--- src/rtl/game_ctrl.sv ---
// Game sequencing controller for a VGA paddle game: start button handling,
// serve/play/miss/game-over flow, BCD score and lives bookkeeping.
module game_ctrl #(
    parameter int LIVES_INIT   = 3,
    parameter int SERVE_FRAMES = 60,
    parameter int MISS_FRAMES  = 63
) (
    input  logic       clk25,
    input  logic       rst,
    input  logic [9:0] xpos,
    input  logic [9:0] ypos,
    input  logic       start,
    input  logic       hit,
    input  logic       miss,
    output logic       ball_run,
    output logic       ball_serve,
    output logic [7:0] score,
    output logic [1:0] lives,
    output logic [2:0] state,
    output logic       flash
);

    // state  | meaning
    // IDLE   | waiting for the first start press after reset
    // SERVE  | ball parked, counting down to release
    // PLAY   | ball moving, hits score, a miss costs a life
    // MISS   | miss overlay shown, counting down
    // OVER   | no lives left, blinking overlay until start
    typedef enum logic [2:0] {
        S_IDLE  = 3'd0,
        S_SERVE = 3'd1,
        S_PLAY  = 3'd2,
        S_MISS  = 3'd3,
        S_OVER  = 3'd4
    } state_t;

    localparam logic [5:0] SERVE_LOAD  = 6'(SERVE_FRAMES);
    localparam logic [5:0] MISS_LOAD   = 6'(MISS_FRAMES);
    localparam logic [5:0] BLINK_LOAD  = 6'd16;
    localparam logic [1:0] LIVES_LOAD  = 2'(LIVES_INIT);

    state_t     cur_st, nxt_st;
    logic [5:0] cnt, cnt_nxt;
    logic [7:0] score_nxt;
    logic [1:0] lives_nxt;
    logic       blink, blink_nxt;

    logic       sync1, sync2, sync3;
    logic       armed;
    logic [1:0] fill;
    logic       frame_tick;
    logic       start_evt;
    logic       cnt_done;

    assign frame_tick = (xpos == 10'd0) && (ypos == 10'd480);
    assign cnt_done   = frame_tick && (cnt == 6'd1);
    // armed stays low until the synchronized button has been seen low with a
    // filled chain, so a button held through reset cannot start a game.
    assign start_evt  = armed && sync2 && !sync3;
    assign state      = cur_st;

    // start synchronizer, edge history and post-reset arming
    always_ff @(posedge clk25) begin
        if (rst) begin
            sync1 <= 1'b0;
            sync2 <= 1'b0;
            sync3 <= 1'b0;
            fill  <= 2'b00;
            armed <= 1'b0;
        end else begin
            sync1 <= start;
            sync2 <= sync1;
            sync3 <= sync2;
            fill  <= {fill[0], 1'b1};
            if (fill[1] && !sync2)
                armed <= 1'b1;
        end
    end

    // state, frame counter, score, lives and blink registers
    always_ff @(posedge clk25) begin
        if (rst) begin
            cur_st <= S_IDLE;
            cnt    <= 6'd0;
            score  <= 8'h00;
            lives  <= 2'd0;
            blink  <= 1'b0;
        end else begin
            cur_st <= nxt_st;
            cnt    <= cnt_nxt;
            score  <= score_nxt;
            lives  <= lives_nxt;
            blink  <= blink_nxt;
        end
    end

    // next-state, datapath updates and outputs
    always_comb begin
        nxt_st     = cur_st;
        cnt_nxt    = (frame_tick && cnt != 6'd0) ? cnt - 6'd1 : cnt;
        score_nxt  = score;
        lives_nxt  = lives;
        blink_nxt  = blink;
        ball_run   = 1'b0;
        ball_serve = 1'b0;
        flash      = 1'b0;
        unique case (cur_st)
            S_IDLE: begin
                if (start_evt) begin
                    score_nxt = 8'h00;
                    lives_nxt = LIVES_LOAD;
                    cnt_nxt   = SERVE_LOAD;
                    nxt_st    = S_SERVE;
                end
            end
            S_SERVE: begin
                if (cnt_done) begin
                    ball_serve = 1'b1;
                    cnt_nxt    = 6'd0;
                    nxt_st     = S_PLAY;
                end
            end
            S_PLAY: begin
                ball_run = 1'b1;
                if (miss) begin
                    lives_nxt = (lives != 2'd0) ? lives - 2'd1 : 2'd0;
                    cnt_nxt   = MISS_LOAD;
                    nxt_st    = S_MISS;
                end else if (hit && score != 8'h99) begin
                    if (score[3:0] == 4'd9)
                        score_nxt = {score[7:4] + 4'd1, 4'd0};
                    else
                        score_nxt = {score[7:4], score[3:0] + 4'd1};
                end
            end
            S_MISS: begin
                flash = 1'b1;
                if (cnt_done) begin
                    if (lives == 2'd0) begin
                        cnt_nxt   = BLINK_LOAD;
                        blink_nxt = 1'b1;
                        nxt_st    = S_OVER;
                    end else begin
                        cnt_nxt = SERVE_LOAD;
                        nxt_st  = S_SERVE;
                    end
                end
            end
            S_OVER: begin
                flash = blink;
                if (start_evt) begin
                    score_nxt = 8'h00;
                    lives_nxt = LIVES_LOAD;
                    cnt_nxt   = SERVE_LOAD;
                    nxt_st    = S_SERVE;
                end else if (cnt_done) begin
                    blink_nxt = !blink;
                    cnt_nxt   = BLINK_LOAD;
                end
            end
            default: begin
                nxt_st = S_IDLE;
            end
        endcase
    end

endmodule
--- config.mk ---
export PLATFORM = ihp-sg13g2
export DESIGN_NAME = game_ctrl
export DESIGN_NICKNAME = d
export VERILOG_FILES = /design/src/rtl/game_ctrl.sv
export SDC_FILE = /design/constraint.sdc
export NUM_CORES = 1
export LEC_CHECK = 0
export ABC_AREA = 1
export BUFFER_PORTS_ARGS = -buffer_cell sg13g2_buf_2
export CAP_MARGIN = 5
export CORE_ASPECT_RATIO = 0.5
export CORE_MARGIN = 20
export CORE_UTILIZATION = 35
export DETAILED_ROUTE_END_ITERATION = 12
export GPL_TIMING_DRIVEN = 0
export SLEW_MARGIN = 20
export SYNTH_ARGS = -nofsm -noshare
export SYNTH_HDL_FRONTEND = slang
export SYNTH_SLANG_ARGS = --single-unit
--- constraint.sdc ---
create_clock -name clk25 -period 2.98 [get_ports clk25]
set_input_delay 0.149 -clock clk25 [delete_from_list [all_inputs] [get_ports clk25]]
set_output_delay 0.149 -clock clk25 [all_outputs]
set_load 0.02 [all_outputs]
# Yosys cells after proc, flatten, opt, wreduce, memory -nomap -nowiden
# Cells that the tools add are included.
totals:
  output_inout_bits: 16
  ff_bits: 26
  input_bits: 25
  elab_cells: 91
op_classes:
  mux: 34
  n_eq_ne: 18
  n_addsub: 4
  n_reduce_logical: 23
ops:
  columns: ["cell", "n"]
  rows:
  - ["$mux 6", 8]
  - ["$mux 8", 4]
  - ["$pmux 6 s5", 1]
  - ["$ne 2x2->1 const B", 9]
  - ["$pmux 8 s2", 1]
  - ["$mux 3", 5]
  - ["$pmux 3 s4", 1]
  - ["$eq 10x9->1 const B", 1]
  - ["$logic_not 10->1", 1]
  - ["$reduce_and 5->1", 2]
  - ["$add 4x1->4 const B", 2]
  - ["$mux 1", 8]
  - ["$ne 8x8->1 const B", 1]
  - ["$reduce_and 4->1", 2]
  - ["$logic_and 1x1->1", 7]
  - ["$eq 3x2->1 const B", 2]
  - ["$eq 6x1->1 const B", 1]
  - ["$mux 2", 3]
  - ["$reduce_bool 2->1", 3]
  - ["$reduce_bool 6->1", 1]
  - ["$sub 6x1->6 const B", 1]
  - ["$eq 4x4->1 const B", 1]
  - ["$pmux 1 s2", 2]
  - ["$pmux 2 s2", 1]
  - ["other kinds (9)", 11]

# Depth between registers and ports, before layout
# Gate-level depths: netlist (run 1).
depth:
  depth_word: 7
  ltp_mapped: 10
  ltp_nobuf: 10

# Worst setup path after synthesis (run 1)
# No wires, ideal clock.
synth_path:
  path_kind: "flip-flop to flip-flop"
  startpoint: "register cur_st[1] (netlist: state[1])"
  endpoint: "register score[5]"
  path_buffers: 0
  setup_slack_ns: 1.764
  stages_incl_launch_ff: 9
  setup_ns: 0.123
  synth_period_minus_slack_ns: 1.216
  t_arrival_ns: 1.093
  required_time_ns: 2.857
  cell_sequence: "dfrbpq_1 -> inv_4 -> nor3_2 -> nand3_1 -> nand2_1 -> nand2_2 -> nor2b_2 -> nand3_1 -> a21oi_1"
synth_between:
  elab_chain_cells: 4
  elab_cells_between_ends: 11
  cone_classes: "eq/ne (6); mux (1); reduce/logical (4)"
synth_rtl:
  columns: ["element", "line", "rtl"]
  rows:
  - ["from (decl)", "42", "state_t cur_st, nxt_st;"]
  - ["from (signal assigned)", "89", "cur_st <= nxt_st;"]
  - ["$eq 3x3->1 or $logic_not 3->1 (tied branches)", "107", "unique case (cur_st)"]
  - ["$reduce_or 2->1 (no source line)", null, null]
  - ["$ne 2x1->1 (no source line) or $reduce_bool 2->1 (tied branches)", null, null]
  - ["$reduce_and 5->1 (no source line)", null, null]
  - ["to (signal assigned)", "91", "score <= score_nxt;"]
  - ["to (decl)", "17", "output logic [7:0] score,"]
# Parallel ways exist; a longest one is shown, timed or not.
# A chain may end at the register's enable or synchronous reset.

# Final worst setup path (run 1)
layout_path:
  startpoint: "register cnt[1]"
  endpoint: "output ball_serve"
layout_between:
  elab_chain_cells: 4
layout_rtl:
  columns: ["element", "line", "rtl"]
  rows:
  - ["from (decl)", "43", "logic [5:0] cnt, cnt_nxt;"]
  - ["from (signal assigned)", "90", "cnt <= cnt_nxt;"]
  - ["$eq 6x1->1", "56", "assign cnt_done = frame_tick && (cnt == 6'd1);"]
  - ["$logic_and 1x1->1", "56", null]
  - ["$mux 1", "117", "if (cnt_done) begin"]
  - ["$mux 1", "107", null]
  - ["to (decl)", "16", "output logic ball_serve,"]
# Every way passes these cells.

==> summary.txt, run 1 <==
Clock Skew - 4.356 ps
Placed Instances - 268
RSZ-0062 raised after global routing - false
Worst Path Required - 2830 ps
Initial Util - 38.83%
Pins over their fanout limit - 0
GR Util Metal4 - 0%
Routed wl Metal4 - 107 um
Top Usage Layer GRT - Metal2
Die height - 102.8 um
Slew Viols, Final - 0
Min-Delay Path Class - input pin to register
Critical path endpoint - ball_serve
Diodes inserted - 0
Final Util - 47.64%
Metal2 WL - 2718 um
Post-CTS Setup Inserts - 0
Fin crit period - 1287 ps
Final worst path period share - 43.18%
Row cnt - 15
First DRT Iteration DRCs - 62
Post-synth top area cell - dfrbpq_1
R2r worst-path depth - 10
Initial antenna violation count - 0
Slew margin rel. - 90.06%
Cts repair resizes - 0
WL per Instance - 18.92 um
GR Util Metal3 - 6.847%
Mapped Area - 2758 um^2
Share of cells above drive strength 1 - 22.55%
Max-cap violations - 0
Worst skew pair latency - 190 ps
Final hold violations - 0
Critical path class - register to output port
Most common cell on crit path - nor2_1
Measured slew at the worst slew-check pin - 249.3 ps
CP max-delay cell - dfrbpq_1
Fmax - 777.1 MHz
# DRC - 0
Unique cell type count in the Yosys netlist - 25
Clock slew at reported path FFs - 50 ps
Syn Area/Cell - 13.59 um^2
Vias per inst - 5.200
H-tree lvl count - 2
Max VDD drop - 4.272 mV
R2R setup slack - 1710 ps
Fill count - 460
CTS Sinks - 26
Initial DRT Pass Iterations - 4
Antenna Nets Post-Route - 0
First-pass GRT wire length - 8683 um
Largest net degree at the start of global routing - 9
CTS Buffer Depth - 2
Start point of the critical path - cnt[1]
Die width - 165.5 um
CORE AREA - 7103 um^2
Final setup viols - 0
Top cells by area, synth - dfrbpq_1 46%, nor2_1 8.9%, nand2_1 8.7%, a21oi_1 6.9%, inv_1 4.1%
Outcome - complete, no violations
Critical Path AT - 1140 ps
CTS tree - built
Final Non-Filler Cells - 275
Ports - 41
CTS Buf Count - 5
Die area - 17010 um^2
Crit Reg-Reg Endpoint - score[1]
CP cell instances - nor2_1 > nand2_1 > nor2b_1 > nand3_1 > nor2_1 > buf_2
Worst Path Max Fanout - 5
Yosys Warn Count - 1
DP Wirelength - 4397 um
R2r startpoint - state[1]
Nets@finish - 300
Power density over the cells - 253.3 nW/um^2
All-Layer GR Usage - 4.378%
Final WL - 5203 um
Nature of the critical path endpoint - output port
WL Metal3 - 2376 um
Port bufs - 39
Hold Buf Count CTS - 0
Grt ovf - 0
Tapcells - 0
Most frequent cells in the layout - 39 x buf_2, 34 x nor2_1, 33 x nand2_1, 26 x dfrbpq_1, 26 x tiehi
Global routing usage on Metal2 - 11.09%
Crit start category - register
Layout area overhead - 22.70%
Final hold slack - 107.2 ps
Post-synthesis sequential area ratio - 46.18%
Vias in the first global route - 1435
Via Count - 1430
Root buffer cell - buf_4
Mapped Cells - 203
Critical Path Max Stage Delay - 220 ps
Commonest non-fill, non-tap cell in the layout - buf_2
Setup TNS - 0 ps
Top-area cell type share of the netlist area - 46.18%
Leak - 240.0 nW
Yosys reg bits - 26
Gpl congestion - 0.4810
-- worst min-delay path by stage --
stage	start	end	slack, ps	cells past startpoint
floorplan	start	sync1	240	1
global placement	sync1	sync2	250	1
detailed placement	sync1	sync2	250	1
CTS	start	sync1	100	2
global route	start	sync1	90	2
finish	start	sync1	110	2
-- per-layer routing --
metal | part of all wire (%) | up-vias
Metal1 | - | 798
Metal2 | 52 | 605
Metal3 | 46 | 27
Metal4 | 2.1 | 0
Metal5 | 0 | -
-- state kept, by name, indices dropped and copies added, names as in the netlist, 2 cells and up --
name   flops
score      8
cnt        6
state      3
fill       2
lives      2
-- worst max-delay path, delay by kind of cell, from the launching register on --
kind	cells	cell delay, ps
DFF	1	220
buffers and inverters	1	120
and+or+nand+nor	5	600
-- cell usage after synthesis (all sizes together) --
cell and count:
xnor2 1, tiehi 1, nand2 37, buf 2
dfrbpq 26, nor4 1, xor2 1, nand3b 1
o21ai 3, nand4 4, nor2 37, nand2b 2
nor2b 12, inv 25, a22oi 1, nand3 12
nor3 16, a21oi 21
-- power by group --
| group | internal (W) | switching, W | total [W] |
|---|---|---|---|
| logic | 0.0000738 | 0.000109 | 0.000183 |
| registers | 0.000515 | 0.0000214 | 0.000536 |
| clock network | 0.0000641 | 0.0000735 | 0.000138 |
-- cell type report --
class	instances	area (um^2)	area share (%)
clock buffers	5	72.58	2.145
inverters	25	150.6	4.450
multi-input cells	149	1305	38.55
plain buffers	2	21.77	0.6434
flip-flops and latches	26	1274	37.64
clock inverters	2	10.89	0.3217
repair buffers	40	361.1	10.67
tie cells	26	188.7	5.576
-- per-stage QoR --
stage	total power [W]	instance area, um^2	setup WS, ps
after floorplan	0.0006719	2939	1764
after global placement	0.0007228	3293	1723
after detailed placement	0.0007272	3300	1701
after CTS	0.0008674	3384	1671
after global routing	0.0009084	3384	1538
final	0.0008572	3384	1693
-- cell families (layout without fill, tap and decap cells) --
family	after synthesis	in the layout	synth area share [%]
and+or+nand+nor	122	122	37.96
buffers and inverters	27	74	6.250
DFF	26	26	46.18
AOI/OAI and AO/OA	25	25	8.288
xor gates and xnor gates	2	2	1.053
other	1	26	0.2632
(Power assumes the default switching activity.)
==> run 2: changes to the inputs <==
--- a/config.mk
+++ b/config.mk
@@ -5,7 +5,7 @@
 export SDC_FILE = /design/constraint.sdc
 export NUM_CORES = 1
 export LEC_CHECK = 0
-export ABC_AREA = 1
+export ABC_AREA = 0
 export BUFFER_PORTS_ARGS = -buffer_cell sg13g2_buf_2
 export CAP_MARGIN = 5
 export CORE_ASPECT_RATIO = 0.5
==> constraint.sdc (replaced) <==
create_clock -name clk25 -period 1.2 [get_ports clk25]
set_input_delay 0.06 -clock clk25 [delete_from_list [all_inputs] [get_ports clk25]]
set_output_delay 0.06 -clock clk25 [all_outputs]
set_load 0.02 [all_outputs]
==> summary.txt, run 2 <==
Outcome - complete, no violations
Initial DRT Pass Iterations - 4 (unchanged)
Clock power share - 21.9% (+5.8 points)
Syn Area/Cell - 15.22 um^2 (+12%)
CTS Buf Count - 5 (unchanged)
Top-area cell type share of the netlist area - 46.49% (+0.31 points)
Port bufs - 40 (+2.6%)
Final setup viols - 0 (unchanged)
Die height - 102.6 um (-0.20%)
Ys flop type - dfrbpq_1
CTS Sinks - 26 (unchanged)
All-Layer GR Usage - 4.711% (+0.33 points)
GR Util Metal4 - 0% (unchanged)
Root buffer cell - buf_4
Most numerous cell in the Yosys netlist - dfrbpq_1
# DRC - 0 (unchanged)
Final WL - 6256 um (+20%)
Mapped Area - 2740 um^2 (-0.66%)
Worst skew pair latency - 200 ps (about the same)
Most frequent cells in the layout - 44 x buf_2, 40 x buf_1, 26 x tiehi, 20 x dfrbpq_1, 16 x a21oi_1
Largest net degree at the start of global routing - 9 (unchanged)
Leak - 217.6 nW (-9.3%)
Tapcells - 0 (unchanged)
Critical path class - register to register
P_sw - 0.0002482 W (+22%)
Vias in the first global route - 1527 (+6.4%)
DP Wirelength - 4372 um (-0.59%)
Die width - 165.1 um (-0.25%)
Nets@finish - 319 (+6.3%)
Yosys reg bits - 26 (unchanged)
Via Count - 1620 (+13%)
Row cnt - 15 (unchanged)
H-tree lvl count - 2 (unchanged)
Slew Viols, Final - 0 (unchanged)
Int Pwr - 0.001386 W (+110%)
Post-synth top area cell - dfrbpq_1
Fin crit period - 1186 ps
Pins over their fanout limit - 0 (unchanged)
Combinational family with the most area after synthesis - simple AND/OR/NAND/NOR gates
Post-synthesis compound-gate area fraction - 16.62% (+8.3 points)
Initial Util - 38.72% (-0.11 points)
Synth top cells by count - 26 x dfrbpq_1, 17 x a21oi_1, 13 x inv_1, 12 x nand2_1, 12 x o21ai_1
Commonest non-fill, non-tap cell in the layout - buf_2
Ports - 41 (unchanged)
Xor-xnor portion of the synthesized cell area - 1.060% (+0.0070 points)
Critical Path AT - 1260 ps (+120 ps)
Yosys Warn Count - 1 (unchanged)
Mapped Cells - 180 (-11%)
Switching portion of total power - 15.18% (-8.6 points)
Top reg by flops - score
Fraction of synthesized area in multiplexers - 1.325% (+1.3 points)
RSZ-0062 raised after global routing - true
Logic gate share of total power - 5.5% (-16 points)
First DRT Iteration DRCs - 134 (+120%)
R2R setup slack - 10 ps (-1700 ps)
Slew margin rel. - 91.43% (+1.4 points)
Max VDD drop - 4.409 mV (+3.2%)
WL per Instance - 21.28 um (+12%)
GR Util Metal3 - 7.215% (+0.37 points)
Place WS - -360.4 ps (-2062 ps)
Nature of the critical path endpoint - register
Fill count - 426 (-7.4%)
Initial antenna violation count - 0 (unchanged)
Share of cells above drive strength 1 - 24.83% (+2.3 points)
CORE AREA - 7076 um^2 (-0.38%)
Clock slew at reported path FFs - 50 ps (about the same)
Post-synthesis sequential area ratio - 46.49% (+0.31 points)
Max reg flops - 8 (unchanged)
First-pass GRT wire length - 9360 um (+7.8%)
Global routing usage on Metal2 - 12.13% (+1.0 points)
Vias per inst - 5.510 (+6.0%)
Gpl congestion - 0.4765 (-0.94%)
Final hold violations - 0 (unchanged)
Max-cap violations - 0 (unchanged)
Diodes inserted - 0 (unchanged)
Die area - 16930 um^2 (-0.45%)
Fmax - 843.2 MHz
Final worst path period share - 98.84%
Post-synthesis simple-gate area fraction - 29.80% (-8.2 points)
Seq pwr share - 72.6% (+10 points)
Min-Delay Path Class - input pin to register
Top cells by area, synth - dfrbpq_1 46%, a21oi_1 5.6%, a21o_1 4.6%, nor4_1 4.0%, o21ai_1 4.0%
CTS tree - built
Layout area overhead - 38.94%
Worst Path Max Fanout - 6 (+1)
Unique cell type count in the Yosys netlist - 28 (+12%)
Total power - 0.001634 W (+91%)
Clock Skew - 8.020 ps (+3.664 ps)
Worst Path Required - 1270 ps (-1560 ps)
Power density over the cells - 429.4 nW/um^2 (+69%)
Top Usage Layer GRT - Metal2
CTS Buffer Depth - 2 (unchanged)
Grt ovf - 0 (unchanged)
Crit start category - register
Final critical-path setup slack - 13.97 ps (-1679 ps)
Antenna Nets Post-Route - 0 (unchanged)
Final Util - 53.79% (+6.2 points)
Measured slew at the worst slew-check pin - 214.9 ps (-34.43 ps)
-- run 2: cell types whose count changed after synthesis, sizes merged, moves of 6 or more --
cell   change
a21o      +10
inv       -12
nand2     -25
nand3      -7
nor2      -28
nor3       -6
nor4       +9
o21ai      +9
-- run 2: path summary, 6_finish.rpt --
check,depth (start not counted),end,start
max,7,score[4],sync2
min,3,cnt[0],miss
max reg2reg,7,score[4],sync2
min reg2reg,1,sync2,sync1
-- run 2: cell families (layout without fill, tap and decap cells) --
logic type	Yosys count	in the layout
buffers and inverters	19	108
flip-flops	26	26
AO/OA/AOI/OAI	44	44
AND/OR/NAND/NOR	86	86
XOR/XNOR	2	2
multiplexers	2	2
other	1	26
-- run 2: layer usage --
metal / up-vias / wire length [um]
Metal4: 0 / 247
Metal5: - / 0
Metal3: 51 / 2624
Metal1: 865 / -
Metal2: 704 / 3384
-- run 2: area by class of cell --
class                           count  area, um^2  area share [%]
Multi-Input combinational cell    134        1419           37.27
Clock buffer                        5       72.58           1.907
Tie cell                           26       188.7           4.957
Buffer                              5       43.55           1.144
Sequential cell                    26        1285           33.75
Timing Repair Buffer               83       714.9           18.78
Inverter                           13       72.58           1.907
Clock inverter                      2       10.89          0.2860
-- run 2: metrics by stage --
step	cells	instance area [um^2]	setup TNS [ps]	hold WS (ps)
2_1_floorplan	205	2923	-18.79	150.1
4_1_cts	276	3596	-38.66	7.837
3_5_place_dp	252	3337	-2515	214.7
5_1_grt	294	3807	-387.0	114.2
3_3_place_gp	245	3286	-1515	212.3
6_report	294	3807	0	109.5
-- run 2: power groups by stage --
stage / combinational (W) / sequential, W / clock [W]
3_5_place_dp: 0.0000785 / 0.00120 / 0
3_3_place_gp: 0.0000742 / 0.00120 / 0
5_1_grt: 0.0000996 / 0.00119 / 0.000399
4_1_cts: 0.0000805 / 0.00119 / 0.000371
2_1_floorplan: 0.0000383 / 0.00120 / 0
6_report: 0.0000891 / 0.00119 / 0.000358
-- run 2: critical path: stages, from the launching register on --
cell and delay (ps):
dfrbpq_1 190, nand3b_1 120, or3_2 220, a221oi_1 160, buf_2 140, buf_1 80
nand3_1 80, a21oi_1 70
-- run 2: timing repair --
action                                  in CTS  in global routing
pin swaps                                    9                 12
hold buffers                                 0                  1
gates resized for setup                     10                 20
endpoints found under the hold margin        0                  1
setup buffers                               17                 20
endpoints found under the setup margin      18                 19
